### src/rtl/blink_sequencer.sv
`timescale 1ns/1ps
// blink_sequencer
//   Command-driven blink controller. A pattern command (on-time, off-time,
//   repeat count) is taken over a valid/ready handshake. The block then drives
//   the registered blink line through the requested number of on/off pulses.
//   When the pattern finishes, it returns to idle with a one-cycle done pulse.
//   A repeat count of 0 runs the pattern until abort or reset.
//
// Ports
//   clk, rst         clock (rising edge), asynchronous active-high reset
//   cmd_valid/ready  command handshake; ready = idle && !abort
//   cmd_on_cycles    high-phase length in cycles (0 treated as 1)
//   cmd_off_cycles   low-phase length in cycles (0 treated as 1)
//   cmd_repeat       pulse count (0 = continuous)
//   abort            stop the current pattern on the next edge, no done
//   blink            registered blink output
//   busy             pattern in progress
//   done             one-cycle pulse on normal completion
//   pulse_cnt        completed pulses of the current or last command
module blink_sequencer #(
  parameter int CNT_W = 16,
  parameter int REP_W = 8
) (
  input  logic             clk,
  input  logic             rst,
  input  logic             cmd_valid,
  output logic             cmd_ready,
  input  logic [CNT_W-1:0] cmd_on_cycles,
  input  logic [CNT_W-1:0] cmd_off_cycles,
  input  logic [REP_W-1:0] cmd_repeat,
  input  logic             abort,
  output logic             blink,
  output logic             busy,
  output logic             done,
  output logic [REP_W-1:0] pulse_cnt
);

  typedef enum logic [1:0] {
    IDLE = 2'd0,
    ON   = 2'd1,
    OFF  = 2'd2
  } state_t;

  state_t           state;
  logic [CNT_W-1:0] phase_cnt;
  logic [CNT_W-1:0] on_len;
  logic [CNT_W-1:0] off_len;
  logic [REP_W-1:0] rep;
  logic [CNT_W-1:0] on_clamp;
  logic [CNT_W-1:0] off_clamp;
  logic [REP_W-1:0] pulse_next;
  logic             accept;

  // A zero-length phase is stretched to one cycle so the FSM always advances.
  function automatic logic [CNT_W-1:0] clamp_len(input logic [CNT_W-1:0] len);
    return (len == '0) ? CNT_W'(1) : len;
  endfunction

  // Abort blocks acceptance even in idle, so it wins over a simultaneous command.
  assign cmd_ready  = (state == IDLE) && !abort;
  assign accept     = cmd_valid && cmd_ready;
  assign on_clamp   = clamp_len(cmd_on_cycles);
  assign off_clamp  = clamp_len(cmd_off_cycles);
  assign pulse_next = pulse_cnt + REP_W'(1);

  // Latched pattern parameters: written only on accept, stable for the whole pattern.
  always_ff @(posedge clk) begin
    if (accept) begin
      on_len  <= on_clamp;
      off_len <= off_clamp;
      rep     <= cmd_repeat;
    end
  end

  // Control FSM with registered outputs
  always_ff @(posedge clk or posedge rst) begin
    if (rst) begin
      state     <= IDLE;
      phase_cnt <= '0;
      blink     <= 1'b0;
      busy      <= 1'b0;
      done      <= 1'b0;
      pulse_cnt <= '0;
    end else begin
      done <= 1'b0;
      case (state)
        IDLE: begin
          if (accept) begin
            phase_cnt <= on_clamp - CNT_W'(1);
            pulse_cnt <= '0;
            blink     <= 1'b1;
            busy      <= 1'b1;
            state     <= ON;
          end
        end
        ON: begin
          if (abort) begin
            blink <= 1'b0;
            busy  <= 1'b0;
            state <= IDLE;
          end else if (phase_cnt == '0) begin
            phase_cnt <= off_len - CNT_W'(1);
            blink     <= 1'b0;
            state     <= OFF;
          end else begin
            phase_cnt <= phase_cnt - CNT_W'(1);
          end
        end
        OFF: begin
          if (phase_cnt == '0) begin
            // The pulse is counted even if abort arrives on this very edge.
            pulse_cnt <= pulse_next;
            if (abort) begin
              busy  <= 1'b0;
              state <= IDLE;
            end else if ((rep != '0) && (pulse_next == rep)) begin
              busy  <= 1'b0;
              done  <= 1'b1;
              state <= IDLE;
            end else begin
              phase_cnt <= on_len - CNT_W'(1);
              blink     <= 1'b1;
              state     <= ON;
            end
          end else if (abort) begin
            busy  <= 1'b0;
            state <= IDLE;
          end else begin
            phase_cnt <= phase_cnt - CNT_W'(1);
          end
        end
        default: begin
          blink <= 1'b0;
          busy  <= 1'b0;
          state <= IDLE;
        end
      endcase
    end
  end

endmodule

### config.mk
export PLATFORM = ihp-sg13g2
export DESIGN_NAME = blink_sequencer
export DESIGN_NICKNAME = d
export VERILOG_FILES = /design/src/rtl/blink_sequencer.sv
export SDC_FILE = /design/constraint.sdc
export NUM_CORES = 1
export LEC_CHECK = 0
export BUFFER_PORTS_ARGS = -buffer_cell sg13g2_buf_4
export CORE_MARGIN = 25
export CORE_UTILIZATION = 45
export CTS_CLUSTER_DIAMETER = 150
export DETAILED_ROUTE_END_ITERATION = 10
export GPL_ROUTABILITY_DRIVEN = 0
export SYNTH_ARGS = -nofsm -noshare
export SYNTH_HDL_FRONTEND = slang
export SYNTH_SLANG_ARGS = --single-unit
### constraint.sdc
create_clock -name clk -period 3.82 [get_ports clk]
set_input_delay 0.382 -clock clk [delete_from_list [all_inputs] [get_ports clk]]
set_output_delay 0.382 -clock clk [all_outputs]
set_load 0.01 [all_outputs]
### ihp-sg13g2_excerpts/config.mk
# From ihp-sg13g2/config.mk (excerpt)
# The design's config.mk overrides what is set with ?=.
export DONT_USE_CELLS += \
sg13g2_lgcp_1 \
sg13g2_sighold \
sg13g2_slgcp_1 \
sg13g2_dfrbp_2
export MIN_ROUTING_LAYER    ?= Metal2
export MAX_ROUTING_LAYER    ?= Metal5
### ihp-sg13g2_excerpts/tech.lef
# From ihp-sg13g2/lef/sg13g2_tech.lef (excerpt)
LAYER Metal1
  TYPE ROUTING ;
  DIRECTION HORIZONTAL ;
  PITCH 0.42 ;
  WIDTH 0.16 ;
END Metal1
LAYER Metal2
  TYPE ROUTING ;
  DIRECTION VERTICAL ;
  PITCH 0.48 ;
  WIDTH 0.20 ;
END Metal2
LAYER Metal3
  TYPE ROUTING ;
  DIRECTION HORIZONTAL ;
  PITCH 0.42 ;
  WIDTH 0.20 ;
END Metal3
LAYER Metal4
  TYPE ROUTING ;
  DIRECTION VERTICAL ;
  PITCH 0.48 ;
  WIDTH 0.20 ;
END Metal4
LAYER Metal5
  TYPE ROUTING ;
  DIRECTION HORIZONTAL ;
  PITCH 0.42 ;
  WIDTH 0.20 ;
END Metal5
# From ihp-sg13g2/lef/sg13g2_stdcell.lef (excerpt)
SITE CoreSite
  CLASS CORE ;
  SIZE 0.48 BY 3.78 ;
END CoreSite
### ihp-sg13g2_excerpts/setRC.tcl
# From ihp-sg13g2/setRC.tcl (excerpt)
# kohm/um and pF/um, for estimates until the routed wires are extracted.
set_layer_rc -layer Metal2 -resistance 2.53519E-03 -capacitance 1.69121E-04
set_layer_rc -layer Metal3 -resistance 1.54329E-03 -capacitance 1.82832E-04
set_layer_rc -layer Metal4 -resistance 6.31424E-04 -capacitance 1.66454E-04
set_layer_rc -layer Metal5 -resistance 6.84051E-04 -capacitance 8.57431E-05
set_wire_rc -signal -resistance 2.07259E-03 -capacitance 1.73072E-04
set_wire_rc -clock -resistance 2.48603E-03 -capacitance 1.44812E-04
### ihp-sg13g2_excerpts/cells.lib
/* Parts of the Liberty data used for synthesis and timing (excerpt, values as in the source).
   Cells: for some kinds of gate, the type with the most instances after synthesis of run 1. Some
   cells of the worst setup path after layout of run 1 are included. Delay tables are given for some
   arcs of that path, cut to the rows and columns near its slews and loads. Where several tables fit
   an arc's edges, the slowest sets its delay; tables that set no delay on this path are left out.
   The other tables are samples, cut to their first index points. Everything else is left out. */
/* ihp-sg13g2/lib/sg13g2_stdcell_typ_1p20V_25C.lib */
library (sg13g2_stdcell_typ_1p20V_25C) {
  delay_model : table_lookup;
  capacitive_load_unit (1,pf);
  leakage_power_unit : "1pW";
  time_unit : "1ns";
  voltage_unit : "1V";
  nom_temperature : 25;
  nom_voltage : 1.2;
  operating_conditions (sg13g2_stdcell_typ_1p20V_25C) {
    process : 1;
    temperature : 25;
    voltage : 1.2;
  }
  lu_table_template (TIMING_DELAY_7x7ds1) {
    variable_1 : input_net_transition;
    variable_2 : total_output_net_capacitance;
  }
  power_lut_template (passive_POWER_7x1ds1) {
    variable_1 : input_transition_time;
  }
  cell (sg13g2_a21o_1) {
    area : 12.7008;
    pin (X) {
      direction : "output";
      function : "((A1*A2)+B1)";
      max_capacitance : 0.3;
      timing () {
        related_pin : "A2";
        timing_sense : positive_unate;
        timing_type : combinational;
        when : "!B1";
        cell_rise (TIMING_DELAY_7x7ds1) {
          index_1 ("0.0966, 0.174, 0.3294");
          index_2 ("0.0234, 0.039");
          values ( \
            "0.188922, 0.232824", \
            "0.214277, 0.258252", \
            "0.252846, 0.296815" \
          );
        }
      }
    }
    pin (A1) {
      direction : "input";
      capacitance : 0.00271758;
    }
    pin (A2) {
      direction : "input";
      capacitance : 0.00280734;
    }
    pin (B1) {
      direction : "input";
      capacitance : 0.00263163;
    }
  }
  cell (sg13g2_dfrbpq_1) {
    area : 48.9888;
    cell_leakage_power : 510.516;
    pin (Q) {
      direction : "output";
      function : "IQ";
      max_capacitance : 0.3;
    }
    pin (CLK) {
      direction : "input";
      capacitance : 0.00276968;
      internal_power () {
        rise_power (passive_POWER_7x1ds1) {
          index_1 ("0.0186, 0.0966, 0.174");
          values ( \
            "0.0110468, 0.0106605, 0.0106869" \
          );
        }
      }
    }
    pin (D) {
      direction : "input";
      capacitance : 0.00141962;
    }
    pin (RESET_B) {
      direction : "input";
      capacitance : 0.00508666;
    }
    ff (IQ,IQN) {
      clear : "RESET_B'";
      clocked_on : "CLK";
      next_state : "D";
    }
  }
  cell (sg13g2_mux2_1) {
    area : 18.144;
    cell_leakage_power : 246.339;
    pin (X) {
      direction : "output";
      function : "(!S*A0)+(S*A1)";
      max_capacitance : 0.3;
      timing () {
        related_pin : "S";
        timing_sense : negative_unate;
        timing_type : combinational;
        when : "(A0 * !A1)";
        cell_fall (TIMING_DELAY_7x7ds1) {
          index_1 ("0.0186, 0.0966, 0.174, 0.3294");
          index_2 ("0.001, 0.0234");
          values ( \
            "0.138607, 0.204684", \
            "0.171992, 0.237997", \
            "0.193266, 0.259153", \
            "0.223782, 0.289763" \
          );
        }
      }
    }
    pin (A0) {
      direction : "input";
      capacitance : 0.00278055;
    }
    pin (A1) {
      direction : "input";
      capacitance : 0.00288461;
    }
    pin (S) {
      direction : "input";
      capacitance : 0.00505031;
    }
  }
  cell (sg13g2_nand3_1) {
    area : 9.072;
    pin (Y) {
      direction : "output";
      function : "!(A*B*C)";
      max_capacitance : 0.3;
      timing () {
        related_pin : "A";
        timing_sense : negative_unate;
        timing_type : combinational;
        cell_fall (TIMING_DELAY_7x7ds1) {
          index_1 ("0.174, 0.3294");
          index_2 ("0.001, 0.0234, 0.039, 0.0648");
          values ( \
            "0.0856332, 0.252329, 0.347774, 0.502035", \
            "0.108146, 0.311207, 0.416124, 0.575859" \
          );
        }
      }
    }
    pin (A) {
      direction : "input";
      capacitance : 0.00287977;
    }
    pin (B) {
      direction : "input";
      capacitance : 0.00300949;
    }
    pin (C) {
      direction : "input";
      capacitance : 0.00297917;
    }
  }
  cell (sg13g2_nor4_1) {
    area : 10.8864;
    pin (Y) {
      direction : "output";
      function : "!(A+B+C+D)";
      max_capacitance : 0.3;
      timing () {
        related_pin : "B";
        timing_sense : negative_unate;
        timing_type : combinational;
        cell_rise (TIMING_DELAY_7x7ds1) {
          index_1 ("0.174, 0.3294, 0.6408, 1.263");
          index_2 ("0.001, 0.0234");
          values ( \
            "0.152795, 0.425111", \
            "0.176436, 0.465207", \
            "0.20601, 0.536736", \
            "0.242056, 0.649116" \
          );
        }
      }
    }
    pin (A) {
      direction : "input";
      capacitance : 0.00298675;
    }
    pin (B) {
      direction : "input";
      capacitance : 0.003003;
    }
    pin (C) {
      direction : "input";
      capacitance : 0.00297233;
    }
    pin (D) {
      direction : "input";
      capacitance : 0.00283259;
    }
  }
  cell (sg13g2_o21ai_1) {
    area : 9.072;
    cell_leakage_power : 126.64;
    pin (Y) {
      direction : "output";
      function : "!((A1+A2)*B1)";
      max_capacitance : 0.3;
    }
    pin (A1) {
      direction : "input";
      capacitance : 0.00337155;
    }
    pin (A2) {
      direction : "input";
      capacitance : 0.0033406;
    }
    pin (B1) {
      direction : "input";
      capacitance : 0.00320963;
    }
  }
}
## Word level (Yosys, flattened, before mapping)

Cells that the tools add are included.

- Register bits: 69
- Logic and storage cells: 78

- Add/sub/neg operators: 5
- Multiplexer cells: 36
- Reduce and logical (&&, ||, !) cells: 16
- Eq/ne operators: 12

Operator list:

| kind | number |
|---|---|
| $mux W16 | 8 |
| $sub A16 B1 Y16 const B | 4 |
| $logic_not A16 Y1 | 3 |
| $pmux W16 S3 | 1 |
| $mux W1 | 16 |
| $mux W8 | 2 |
| $pmux W8 S2 | 1 |
| $mux W2 | 5 |
| $ne A2 B2 Y1 const B | 5 |
| $reduce_and A5 Y1 | 2 |
| $ne A3 B3 Y1 const B | 3 |
| $add A8 B1 Y8 const B | 1 |
| $eq A8 B8 Y1 | 1 |
| $reduce_bool A8 Y1 | 1 |
| $pmux W1 S3 | 2 |
| $pmux W2 S3 | 1 |
| $reduce_and A3 Y1 | 2 |
| $ne A4 B4 Y1 const B | 1 |
| $logic_and A1 B1 Y1 | 3 |
| $reduce_bool A3 Y1 | 1 |
| $eq A2 B1 Y1 const B | 1 |
| $eq A2 B2 Y1 const B | 1 |
| $logic_not A2 Y1 | 1 |
| $reduce_and A2 Y1 | 1 |
| other kinds (2) | 2 |

## Depth between registers and ports, before layout

Gate-level depths: netlist of run 1.

- Depth in word-level cells: 7
- Depth in mapped cells: 11

## Least setup slack after synthesis of run 1

OpenSTA, ideal clock, no wires.

- Kind: reg-to-reg
- From: register pulse_cnt[3]
- To: register phase_cnt[13]
- Path slack: 2.266 ns
- Data required time: 3.698 ns
- Setup time: 0.122 ns
- Stages on the path, launching flop included: 10
- Clock period less this slack: 1.554 ns
- Arrival time: 1.432 ns
- Path buffers: 3
- Cell sequence: dfrbpq_1 > buf_8 > and4_2 > nand3_1 > or3_1 > a221oi_1 > a21o_1 > buf_8 > buf_16 > mux2_1

- Cells in the longest elaborated chain, start to end: 5

Ends and longest elaborated chain:

| element | RTL line | RTL |
|---|---|---|
| start, declared | 35 | `output logic [REP_W-1:0] pulse_cnt` |
| start signal, assigned | 112 | `pulse_cnt <= pulse_next;` |
| $add A8 B1 Y8 | 64 | `assign pulse_next = pulse_cnt + REP_W'(1);` |
| $eq A8 B8 Y1 | 116 | `end else if ((rep != '0) && (pulse_next == rep)) begin` |
| $logic_and A1 B1 Y1 | 116 |  |
| $ne A3 B3 Y1 (no source line) | - |  |
| $reduce_and A5 Y1 (no source line) | - |  |
| end signal, assigned | 106 | `phase_cnt <= phase_cnt - CNT_W'(1);` |
| end signal, assigned | 121 | `phase_cnt <= on_len - CNT_W'(1);` |
| end signal, assigned | 129 | `phase_cnt <= phase_cnt - CNT_W'(1);` |
| end, declared | 45 | `logic [CNT_W-1:0] phase_cnt;` |

Every way passes these cells.
A chain may end at the register's enable or synchronous reset.

## Worst setup path in the final report of run 1

- From: register phase_cnt[0]
- To: register phase_cnt[0]

- Cells in the longest elaborated chain, start to end: 4
- Elaborated cells on any way between the ends: 9

Ends and longest elaborated chain:

| element | RTL line | RTL |
|---|---|---|
| start signal, assigned | 89 | `phase_cnt <= on_clamp - CNT_W'(1);` |
| start signal, assigned | 102 | `phase_cnt <= off_len - CNT_W'(1);` |
| start signal, assigned | 106 |  |
| $sub A16 B1 Y16 or $logic_not A16 Y1 (tied branches) | - |  |
| $mux W16 (on tied branches) | 125, 101 |  |
| $mux W16 (on tied branches) | 110, 97 |  |
| $pmux W16 S3 | 86 | `case (state)` |

Parallel ways exist; a longest one is shown, timed or not. The select of a mux whose other input is x is not followed.

## Use of the excerpt's cells after synthesis of run 1

Instances and area:

| library cell | number | total area (um^2) |
|---|---|---|
| dfrbpq_1 | 69 | 3,380.2 |
| o21ai_1 | 67 | 607.8 |
| mux2_1 | 45 | 816.5 |
| nor4_1 | 13 | 141.5 |
| nand3_1 | 8 | 72.6 |
| a21o_1 | 5 | 63.5 |
| types not in the excerpt (31) | 310 | 3,305.5 |
| total | 517 | 8,387.6 |

## Slew, load and delay along the final worst setup path of run 1

With extracted wires. A load is pins plus wire; the timer also models wire resistance, so a delay can differ from the table's value at that load.

- Kind: reg-to-reg
- Launch clock arrival: 0.3314 ns

Arc by arc:

| library cell | timing arc | edges | input wire delay (ns) | input transition (ns) | load capacitance (pF) | arc delay (ns) |
|---|---|---|---|---|---|---|
| dfrbpq_1 | CLK to Q | rise to fall | 0.0000 | 0.0318 | 0.0286 | 0.2266 |
| nor4_2 | A to Y | fall to rise | 0.0007 | 0.0933 | 0.0290 | 0.3039 |
| nand3_1 | A to Y | rise to fall | 0.0004 | 0.2921 | 0.0350 | 0.3735 |
| nor4_1 | B to Y | fall to rise | 0.0003 | 0.3322 | 0.0038 | 0.2123 |
| a21o_1 | A2 to X | rise to rise | 0.0000 | 0.1483 | 0.0234 | 0.2057 |
| buf_1 | A to X | rise to rise | 0.0003 | 0.1055 | 0.0322 | 0.1760 |
| buf_1 | A to X | rise to rise | 0.0005 | 0.1370 | 0.0367 | 0.1974 |
| mux2_1 | S to X | rise to fall | 0.0004 | 0.1550 | 0.0031 | 0.1942 |

- Arrival time: 2.2236 ns
- Data required time: 4.0357 ns
- Path slack: 1.8121 ns

==> metrics, run 1 <==
cts hold-fix bufs 0; Syn Inst Count slightly above 500; Metal3 routed WL 8.16 mm; failing checks fanout limit; DRT iter0 DRCs ~160; Max Slew Vio Count 0; Crit Reg-Reg Endpoint phase_cnt[0]; r2r worst-path depth 7; Worst Skew ~0.0054 ns; WP data arrival roughly 2.2 ns; Via density 6.43; status finished with violations; Leak Pwr between 0.5 and 0.6 uW; worst reg2reg setup slack ~1.8 ns; hpwl dp between 10 and 15 mm; TritonRoute pass-1 iters 5; fillcell total approximately 1000; share of cells above drive strength 1 between 10 and 15%; RSZ-0062 raised after global routing false; Clock Root Buffer buf_4; DIE WIDTH around 190 um; Post-synth top cells dfrbpq_1, o21ai_1, mux2_1, nor3_1, nand2_1; pre-CTS WS between 1.5 and 2 ns; clock sink count between 60 and 70; tap cell count 0; post-CTS sizing 0; Startpoint Class register; Post-synth top flop dfrbpq_1; placed cell count ~600; CP max FO 7; max-fanout violation count 1; core area approximately 18000 um^2; Final WS setup between 1.5 and 2 ns; Cell Int Power ~1600 uW; most frequent cell after synthesis dfrbpq_1; register share of total power 59.2%; Residual DRC 0; post-synthesis sequential area ratio 40.3%; gr usage total under 10%; min Tclk post-route between 2 and 2.5 ns; H-tree levels 4; Synth Register Bits just under 70; Hold EP off_len[10]; first-pass GRT wire length ~27 mm; Fmax approximately 500 MHz; synthesized area around 8400 um^2; combinational power share about 15%; total gr overflow 0; vias in the first global route between 4000 and 5000; Detailed Route WL between 15 and 20 mm; hold depth 3; dpl cell area 9120 um^2; power density cells 216 nW/um^2; Yosys top cell area share roughly 40%; crit end category register; routed via count around 4000; Yosys cell types 37; Setup Fix Bufs, Post-CTS 0; Nets between 600 and 700; # rows 35; Initial Utilization 46.7%; Area contributors post-synth dfrbpq_1, mux2_1, o21ai_1, nor3_1, xor2_1; DRT Metal2 WL between 8 and 9 mm; Yosys top cell by area dfrbpq_1; routed len/inst between 20 and 30 um; DRT antenna net count 0; die area between 30000 and 40000 um^2; Slew HR about 83%; Mean Syn Cell Area between 15 and 20 um^2; IO Pins between 50 and 60; Clk Latency, worst-skew pair approximately 0.33 ns; Post-Route Setup TNS 0 ns; Die Height roughly 190 um; Reg clk slew, reported paths 0.03 ns; Finished Layout Cells between 600 and 700; Final Cell Area 9570 um^2; final hold viol count 0; pin count of the biggest net entering global routing 17; initial antenna violation count 0; switching share of power 21.9%; Worst VDD drop roughly 2.5 mV; worst slew pin tran about 0.43 ns; max-cap violation count 0; CTS buffer count 17; Port Buffers 55; # diodes 0; CTS tree done; worst r2r src phase_cnt[0]; Area growth syn-to-layout 14.1%; Hold WC Path Type input port to register; Clock Power Share about a quarter; NetSw ~450 uW; period utilization a little over half; final setup fails 0; kind of critical path register to register; synthesis warning total 1; Metal4 wire length between 400 and 500 um; critical path required time between 4 and 5 ns; Post-Route Utilization between 50% and 60%; CTS Buffer Depth 2; min-delay src cmd_off_cycles[10]
power groups by stage:
stage	registers (uW)	clock network, uW	logic (uW)
after floorplan	1190	0	249
after global placement	1230	0	293
after detailed placement	1230	0	298
after CTS	1220	553	300
after global routing	1230	588	333
final	1220	540	302
registers in the layout, indices dropped and copies added, names as in the netlist, 2 cells and up:
name and flops:
off_len 16, on_len 16, phase_cnt 16, pulse_cnt 8
rep 8, state 2
through the flow:
step,hold slack [ns],total power (uW)
3_5_place_dp,0.287,1530
4_1_cts,0.214,2070
2_1_floorplan,0.270,1440
3_3_place_gp,0.287,1520
6_report,0.226,2060
5_1_grt,0.197,2150
placed cells by master, fill, tap and decap left out, types with 15 or more instances in the layout:
cell / n
o21ai_1: 67
xor2_1: 17
a221oi_1: 15
mux2_1: 45
nand2b_1: 18
tiehi: 40
buf_8: 16
dfrbpq_1: 69
inv_1: 31
buf_1: 29
nor2_1: 26
nor2b_1: 17
nor3_1: 33
a21oi_1: 24
nand2_1: 31
buf_4: 56
how the worst max path moves through the flow:
| stage | startpoint | to | slack, ns | depth (start not counted) |
|---|---|---|---|---|
| 5_1_grt | phase_cnt[0] | phase_cnt[0] | 1.63 | 7 |
| 3_3_place_gp | pulse_cnt[2] | phase_cnt[0] | 1.94 | 8 |
| 2_1_floorplan | pulse_cnt[3] | phase_cnt[13] | 2.27 | 9 |
| 4_1_cts | phase_cnt[0] | phase_cnt[0] | 1.82 | 7 |
| 3_5_place_dp | phase_cnt[0] | phase_cnt[0] | 1.84 | 7 |
| 6_report | phase_cnt[0] | phase_cnt[0] | 1.81 | 7 |
worst max-delay path, stage by stage, from the launching register on:
cell and delay (ns):
dfrbpq_1 0.23, nor4_2 0.30, nand3_1 0.37, nor4_1 0.21, a21o_1 0.21, buf_1 0.18, buf_1 0.20, mux2_1 0.19
logic make-up after synthesis:
| kind of cell | after synthesis | synth area share [%] |
|---|---|---|
| compound gates | 123 | 14.9 |
| xor+xnor | 30 | 5.19 |
| buf+inv | 59 | 8.03 |
| flops | 69 | 40.3 |
| mux | 45 | 9.73 |
| other cells | 1 | 0.0865 |
| simple gates | 190 | 21.8 |
cell type report:
| type | instances | area, um^2 | share of cell area, % |
|---|---|---|---|
| clock buffer | 17 | 392 | 4.10 |
| multi-input combinational | 388 | 4330 | 45.2 |
| timing repair buffer | 84 | 1010 | 10.5 |
| inverter | 20 | 109 | 1.14 |
| sequential | 69 | 3380 | 35.3 |
| clock inverter | 11 | 59.9 | 0.626 |
| tie | 40 | 290 | 3.03 |
per-layer routing:
metal	share of wire [%]	global-route usage, %	vias up
Metal5	0.023	0	-
Metal4	2.7	0.0130	2
Metal3	48	11.4	89
Metal2	50	16.5	1885
Metal1	-	-	2070
Power figures use the tool's default switching activity.
==> run 2: changes to the inputs <==
Settings changed: ABC_AREA set to 1, PLACE_DENSITY set to 0.67.
Clock period 3.82 ns to 1.7 ns, I/O delays scaled along.
==> metrics, run 2 <==
# rows 34; compound-gate portion of the synthesized area a little under an eighth; failing checks fanout limit, setup timing; Clk Latency, worst-skew pair roughly 0.33 ns; die area 33500 um^2; IO Pins 56; DRT Metal2 WL 9.84 mm; Port Buffers 55; Leak Pwr between 0.4 and 0.5 uW; tap cell count 0; crit end category register; H-tree levels 4; clock sink count 69; TritonRoute pass-1 iters 4; power density cells ~640 nW/um^2; Max Slew Vio Count 0; synthesis warning total 1; DRT iter0 DRCs about 350; Syn Inst Count 597; Worst Skew around 0.006 ns; largest family of logic cells by synthesized area simple AND/OR/NAND/NOR gates; Post-Route Utilization approximately 63%; Post-synth top cells nand2_1, inv_1, dfrbpq_1, nor2_1, o21ai_1; vias in the first global route 4365; gr usage total 6.96%; Residual DRC 0; Fmax ~570 MHz; Yosys top cell by area dfrbpq_1; Regs by FF count off_len (16), on_len (16), phase_cnt (16); worst reg2reg setup slack -0.06 ns; Yosys top cell area share a little over two fifths; Hold WC Path Type input port to register; Die Height approximately 180 um; CTS buffer count 17; max-cap violation count 0; pin count of the biggest net entering global routing 17; Reg clk slew, reported paths approximately 0.030 ns; period utilization 103%; Clock Root Buffer buf_4; Metal3 routed WL 7.04 mm; Area growth syn-to-layout 34.2%; routed len/inst ~21 um; CP max FO 8; Post-Route Setup TNS -0.785 ns; routed via count roughly 4400; max-fanout violation count 1; RSZ-0062 raised after global routing true; kind of critical path register to register; Yosys cell types 27; worst slew pin tran roughly 0.37 ns; DRT antenna net count 0; WP data arrival slightly below 2 ns; final setup fails 27; Detailed Route WL 17.4 mm; most frequent cells in the layout nand2_1, buf_1, inv_1, dfrbpq_1, buf_4; critical path required time 1.91 ns; hpwl dp about 13 mm; final hold viol count 0; post-synthesis mux area share 4.78%; CTS tree done; fillcell total a little under 900; Post-synth top flop dfrbpq_1; DIE WIDTH approximately 180 um; # diodes 0; min Tclk post-route approximately 1.8 ns; initial antenna violation count 0; XOR/XNOR share of the synthesized area roughly 4.4%; post-synthesis sequential area ratio 42.4%; Startpoint Class register; status finished with violations; CTS Buffer Depth 2; Worst VDD drop between 15 and 20 mV; Synth Register Bits between 60 and 70; Initial Utilization between 40 and 50%; commonest non-fill, non-tap cell in the layout nand2_1; core area between 15000 and 20000 um^2; Via density approximately 5.4; total gr overflow 0; Metal4 wire length approximately 540 um; post-synthesis simple-gate area fraction between 20% and 30%; Mean Syn Cell Area about 13 um^2; share of cells above drive strength 1 about 17%; Slew HR a little under nine tenths; Top Metal Used Metal4; Area contributors post-synth dfrbpq_1, nand2_1, o21ai_1, inv_1, nor2_1; synthesized area 7970 um^2; Nets 854; first-pass GRT wire length roughly 27 mm; Final WS setup -0.0589 ns; most frequent cell after synthesis nand2_1
[run 2: cell count changes in the layout (fill, tap and decap cells not counted), moves of 22 or more]
cell     previous run  this run
nand3_1             8        30
nor3_1             33        11
inv_1              31        85
mux2_1             45        21
buf_1              29        88
nand2_1            31       120
[run 2: per-stage QoR]
step / std cells / power, uW / instance area (um^2) / worst slack (ns) / hold slack, ns
5_1_grt: 819 / 7270 / 10700 / -0.220 / 0.000103
6_report: 819 / 6860 / 10700 / -0.0589 / 0.0266
3_3_place_gp: 742 / 5290 / 9480 / -0.0177 / 0.278
2_1_floorplan: 636 / 4710 / 8260 / -0.109 / 0.223
4_1_cts: 792 / 6640 / 10100 / 0.000868 / 0.00809
3_5_place_dp: 742 / 5360 / 9480 / -0.0803 / 0.281
[run 2: where the power goes]
part | switching, uW | internal [uW] | total [uW]
clock network | 480 | 728 | 1210
logic | 1150 | 1010 | 2160
registers | 385 | 3110 | 3500
total | 2010 | 4850 | 6860
[run 2: metal layers]
layer   up-vias  track usage [%]
Metal1     2390                -
Metal2     1917             18.1
Metal3       88             10.5
Metal4        0           0.0933
Metal5        -                0
[run 2: worst max-delay path, cell delays in order, from the launching register on]
cell,delay (ns)
dfrbpq_2,0.19
inv_1,0.05
nand4_1,0.17
nor3_2,0.11
nand4_1,0.18
nor3_2,0.12
nand4_1,0.18
nor2_2,0.09
buf_2,0.10
buf_8,0.08
nand4_1,0.13
nand2b_1,0.10
nand2_2,0.07
nand2_1,0.04
[run 2: logic make-up (layout without fill, tap and decap cells)]
logic type,count (synthesis),after routing
AND/OR/NAND/NOR,284,284
AO/OA/AOI/OAI,99,99
buffers and inverters,99,282
flip-flops,69,69
XOR/XNOR,24,24
multiplexers,21,21
other,1,40
[run 2: final timing paths]
| path | startpoint | end | cells past startpoint |
|---|---|---|---|
| max reg2reg | phase_cnt[4] | blink | 13 |
| min reg2reg | on_len[7] | on_len[7] | 2 |
| max | phase_cnt[4] | blink | 13 |
| min in group asynchronous | rst | phase_cnt[9] | 2 |
| min | cmd_off_cycles[3] | off_len[3] | 3 |
| max in group asynchronous | rst | pulse_cnt[1] | 4 |
[run 2: what timing repair did]
action	4_1_cts	5_1_grt
pin swaps	2	15
gates resized for setup	7	50
hold buffers	1	13
hold endpoints to repair	2	13
setup buffers	21	19
setup endpoints to repair	27	29
[run 2: cell type report]
type / instances / area, um^2 / share of cell area [%]
repair buffers: 176 / 1990 / 18.6
tie cells: 40 / 290 / 2.71
flip-flops and latches: 69 / 3390 / 31.6
multi-input cells: 428 / 4150 / 38.8
clock buffers: 17 / 392 / 3.66
clock inverters: 11 / 59.9 / 0.560
inverters: 78 / 435 / 4.07
==> run 3: changes to the inputs <==
--- a/config.mk
+++ b/config.mk
@@ -6,5 +6,4 @@
 export NUM_CORES = 1
 export LEC_CHECK = 0
-export ABC_AREA = 1
 export BUFFER_PORTS_ARGS = -buffer_cell sg13g2_buf_4
 export CORE_MARGIN = 25
==> constraint.sdc (replaced) <==
create_clock -name clk -period 1.7 [get_ports clk]
set_input_delay 0.085 -clock clk [delete_from_list [all_inputs] [get_ports clk]]
set_output_delay 0.085 -clock clk [all_outputs]
set_load 0.01 [all_outputs]
==> metrics, run 3 (same netlist as run 1, synthesis figures left out) <==
critical path required time between 1.5 and 2 ns; commonest non-fill, non-tap cell in the layout dfrbpq_1; initial antenna violation count 0; period utilization ~94%; dpl cell area approximately 9300 um^2; IO Pins 56; Leak Pwr between 0.5 and 0.6 uW; routed len/inst 25.3 um; Hold WC Path Type input port to register; Regs by FF count off_len (16), on_len (16), phase_cnt (16); core area approximately 18000 um^2; Via density just over 6; most frequent cells in the layout dfrbpq_1, o21ai_1, buf_1, buf_4, mux2_1; Die Height around 190 um; max-cap violation count 0; status finished with violations; critical path's largest stage delay about 0.20 ns; tap cell count 0; Worst VDD drop 12.8 mV; Slew HR 87.9%; Final Cell Area approximately 10000 um^2; kind of critical path register to register; Clock Root Buffer buf_4; Initial Utilization between 40% and 50%; total gr overflow 0; # diodes 0; routed via count 4263; slowest CP cell dfrbpq_1; vias in the first global route about 4400; Worst Skew between 0.01 and 0.015 ns; TritonRoute pass-1 iters 4; max-fanout violation count 1; RSZ-0062 raised after global routing false; CP max FO 7; Max Slew Vio Count 0; Nets around 740; Port Buffers between 50 and 60; DRT Metal2 WL a little under 9 mm; Startpoint Class register; Metal3 routed WL 8.31 mm; # rows 35; CTS buffer count 17; DRT iter0 DRCs approximately 230; worst slew pin tran 0.304 ns; CTS tree done; Metal4 wire length 656 um; DRT antenna net count 0; Fmax 628 MHz; Clk Latency, worst-skew pair approximately 0.34 ns; Post-Route Setup TNS 0 ns; min-delay src cmd_valid; hpwl dp 13.8 mm; H-tree levels 4; Worst Setup SP phase_cnt[4]; Residual DRC 0; first-pass GRT wire length approximately 28 mm; die area 34800 um^2; power density cells about 450 nW/um^2; final hold viol count 0; clock sink count roughly 70; Detailed Route WL ~18 mm; CTS Buffer Depth 2; Hold Slack 0.0470 ns; worst r2r src phase_cnt[4]; failing checks fanout limit; worst-path cell chain nor3_1 -> buf_1 -> and3_1 -> nand3_1 -> nor2_2 -> buf_2 -> a221oi_1 -> a21oi_1 -> nand2b_1; Reg clk slew, reported paths approximately 0.030 ns; share of cells above drive strength 1 roughly 14%; min Tclk post-route ~1.6 ns; pin count of the biggest net entering global routing 17; WP data arrival 1.80 ns; Area growth syn-to-layout 25.0%; final setup fails 0; crit end category register; DIE WIDTH about 190 um; gr usage total between 7 and 8%
## run 3: cell types whose count changed in the layout (fill, tap and decap cells not counted), sizes merged, moves of 15 or more
cell | before | now
inv | 89 | 31
nand3 | 30 | 8
nor2 | 58 | 28
buf | 179 | 135
mux2 | 21 | 45
dlygate4sd3 | 14 | 40
a221oi | 0 | 15
nand2 | 133 | 32
## run 3: cell type report
type / count / area (um^2)
Clock inverter: 11 / 59.9
Inverter: 20 / 109
Multi-Input combinational cell: 388 / 4330
Sequential cell: 69 / 3380
Tie cell: 40 / 290
Fill cell: 980 / 7490
Clock buffer: 17 / 392
Timing Repair Buffer: 158 / 1920
## run 3: layer usage
layer,GRT usage (%),up-vias,part of all wire (%)
Metal1,-,2223,-
Metal2,17.1,1928,50
Metal3,11.7,112,47
Metal4,0.156,0,3.7
Metal5,0,-,0
## run 3: repair_timing
item	in CTS	in global routing
resized for setup	0	3
setup buffers	0	4
hold buffers	40	0
hold endpoints to repair	41	0
setup endpoints to repair	0	19
## run 3: critical path, delay by kind of cell, from the launching register on
family                 cells  cell delay (ns)
and+or+nand+nor            5             0.73
buffers and inverters      2             0.31
AOI/OAI and AO/OA          2             0.24
DFF                        1             0.20
## run 3: path summary, 6_finish.rpt
path	slack [ns]	cells past startpoint	endpoint
max in group asynchronous	0.80	5	pulse_cnt[1]
setup / recovery	0.11	9	phase_cnt[4]
hold / removal	0.05	5	state[0]
min in group asynchronous	0.37	3	done
setup reg to reg	0.11	9	phase_cnt[4]
hold reg to reg	0.30	2	phase_cnt[6]
## run 3: per-stage QoR
step / util (%) / total power (uW) / cells / worst slack, ns
CTS: 58.1 / 4740 / 699 / 0.0747
finish: 58.3 / 4720 / 703 / 0.107
global route: 58.3 / 4920 / 703 / 0.00190
global placement: 52.0 / 3430 / 631 / 0.113
detailed placement: 52.0 / 3450 / 631 / 0.0943
floorplan: - / 3240 / 556 / 0.146
## run 3: where the power goes
part           switching (uW)  internal (uW)  total [uW]
clock                     485            728        1210
combinational             339            423         762
sequential                204           2540        2740
total                    1030           3690        4720
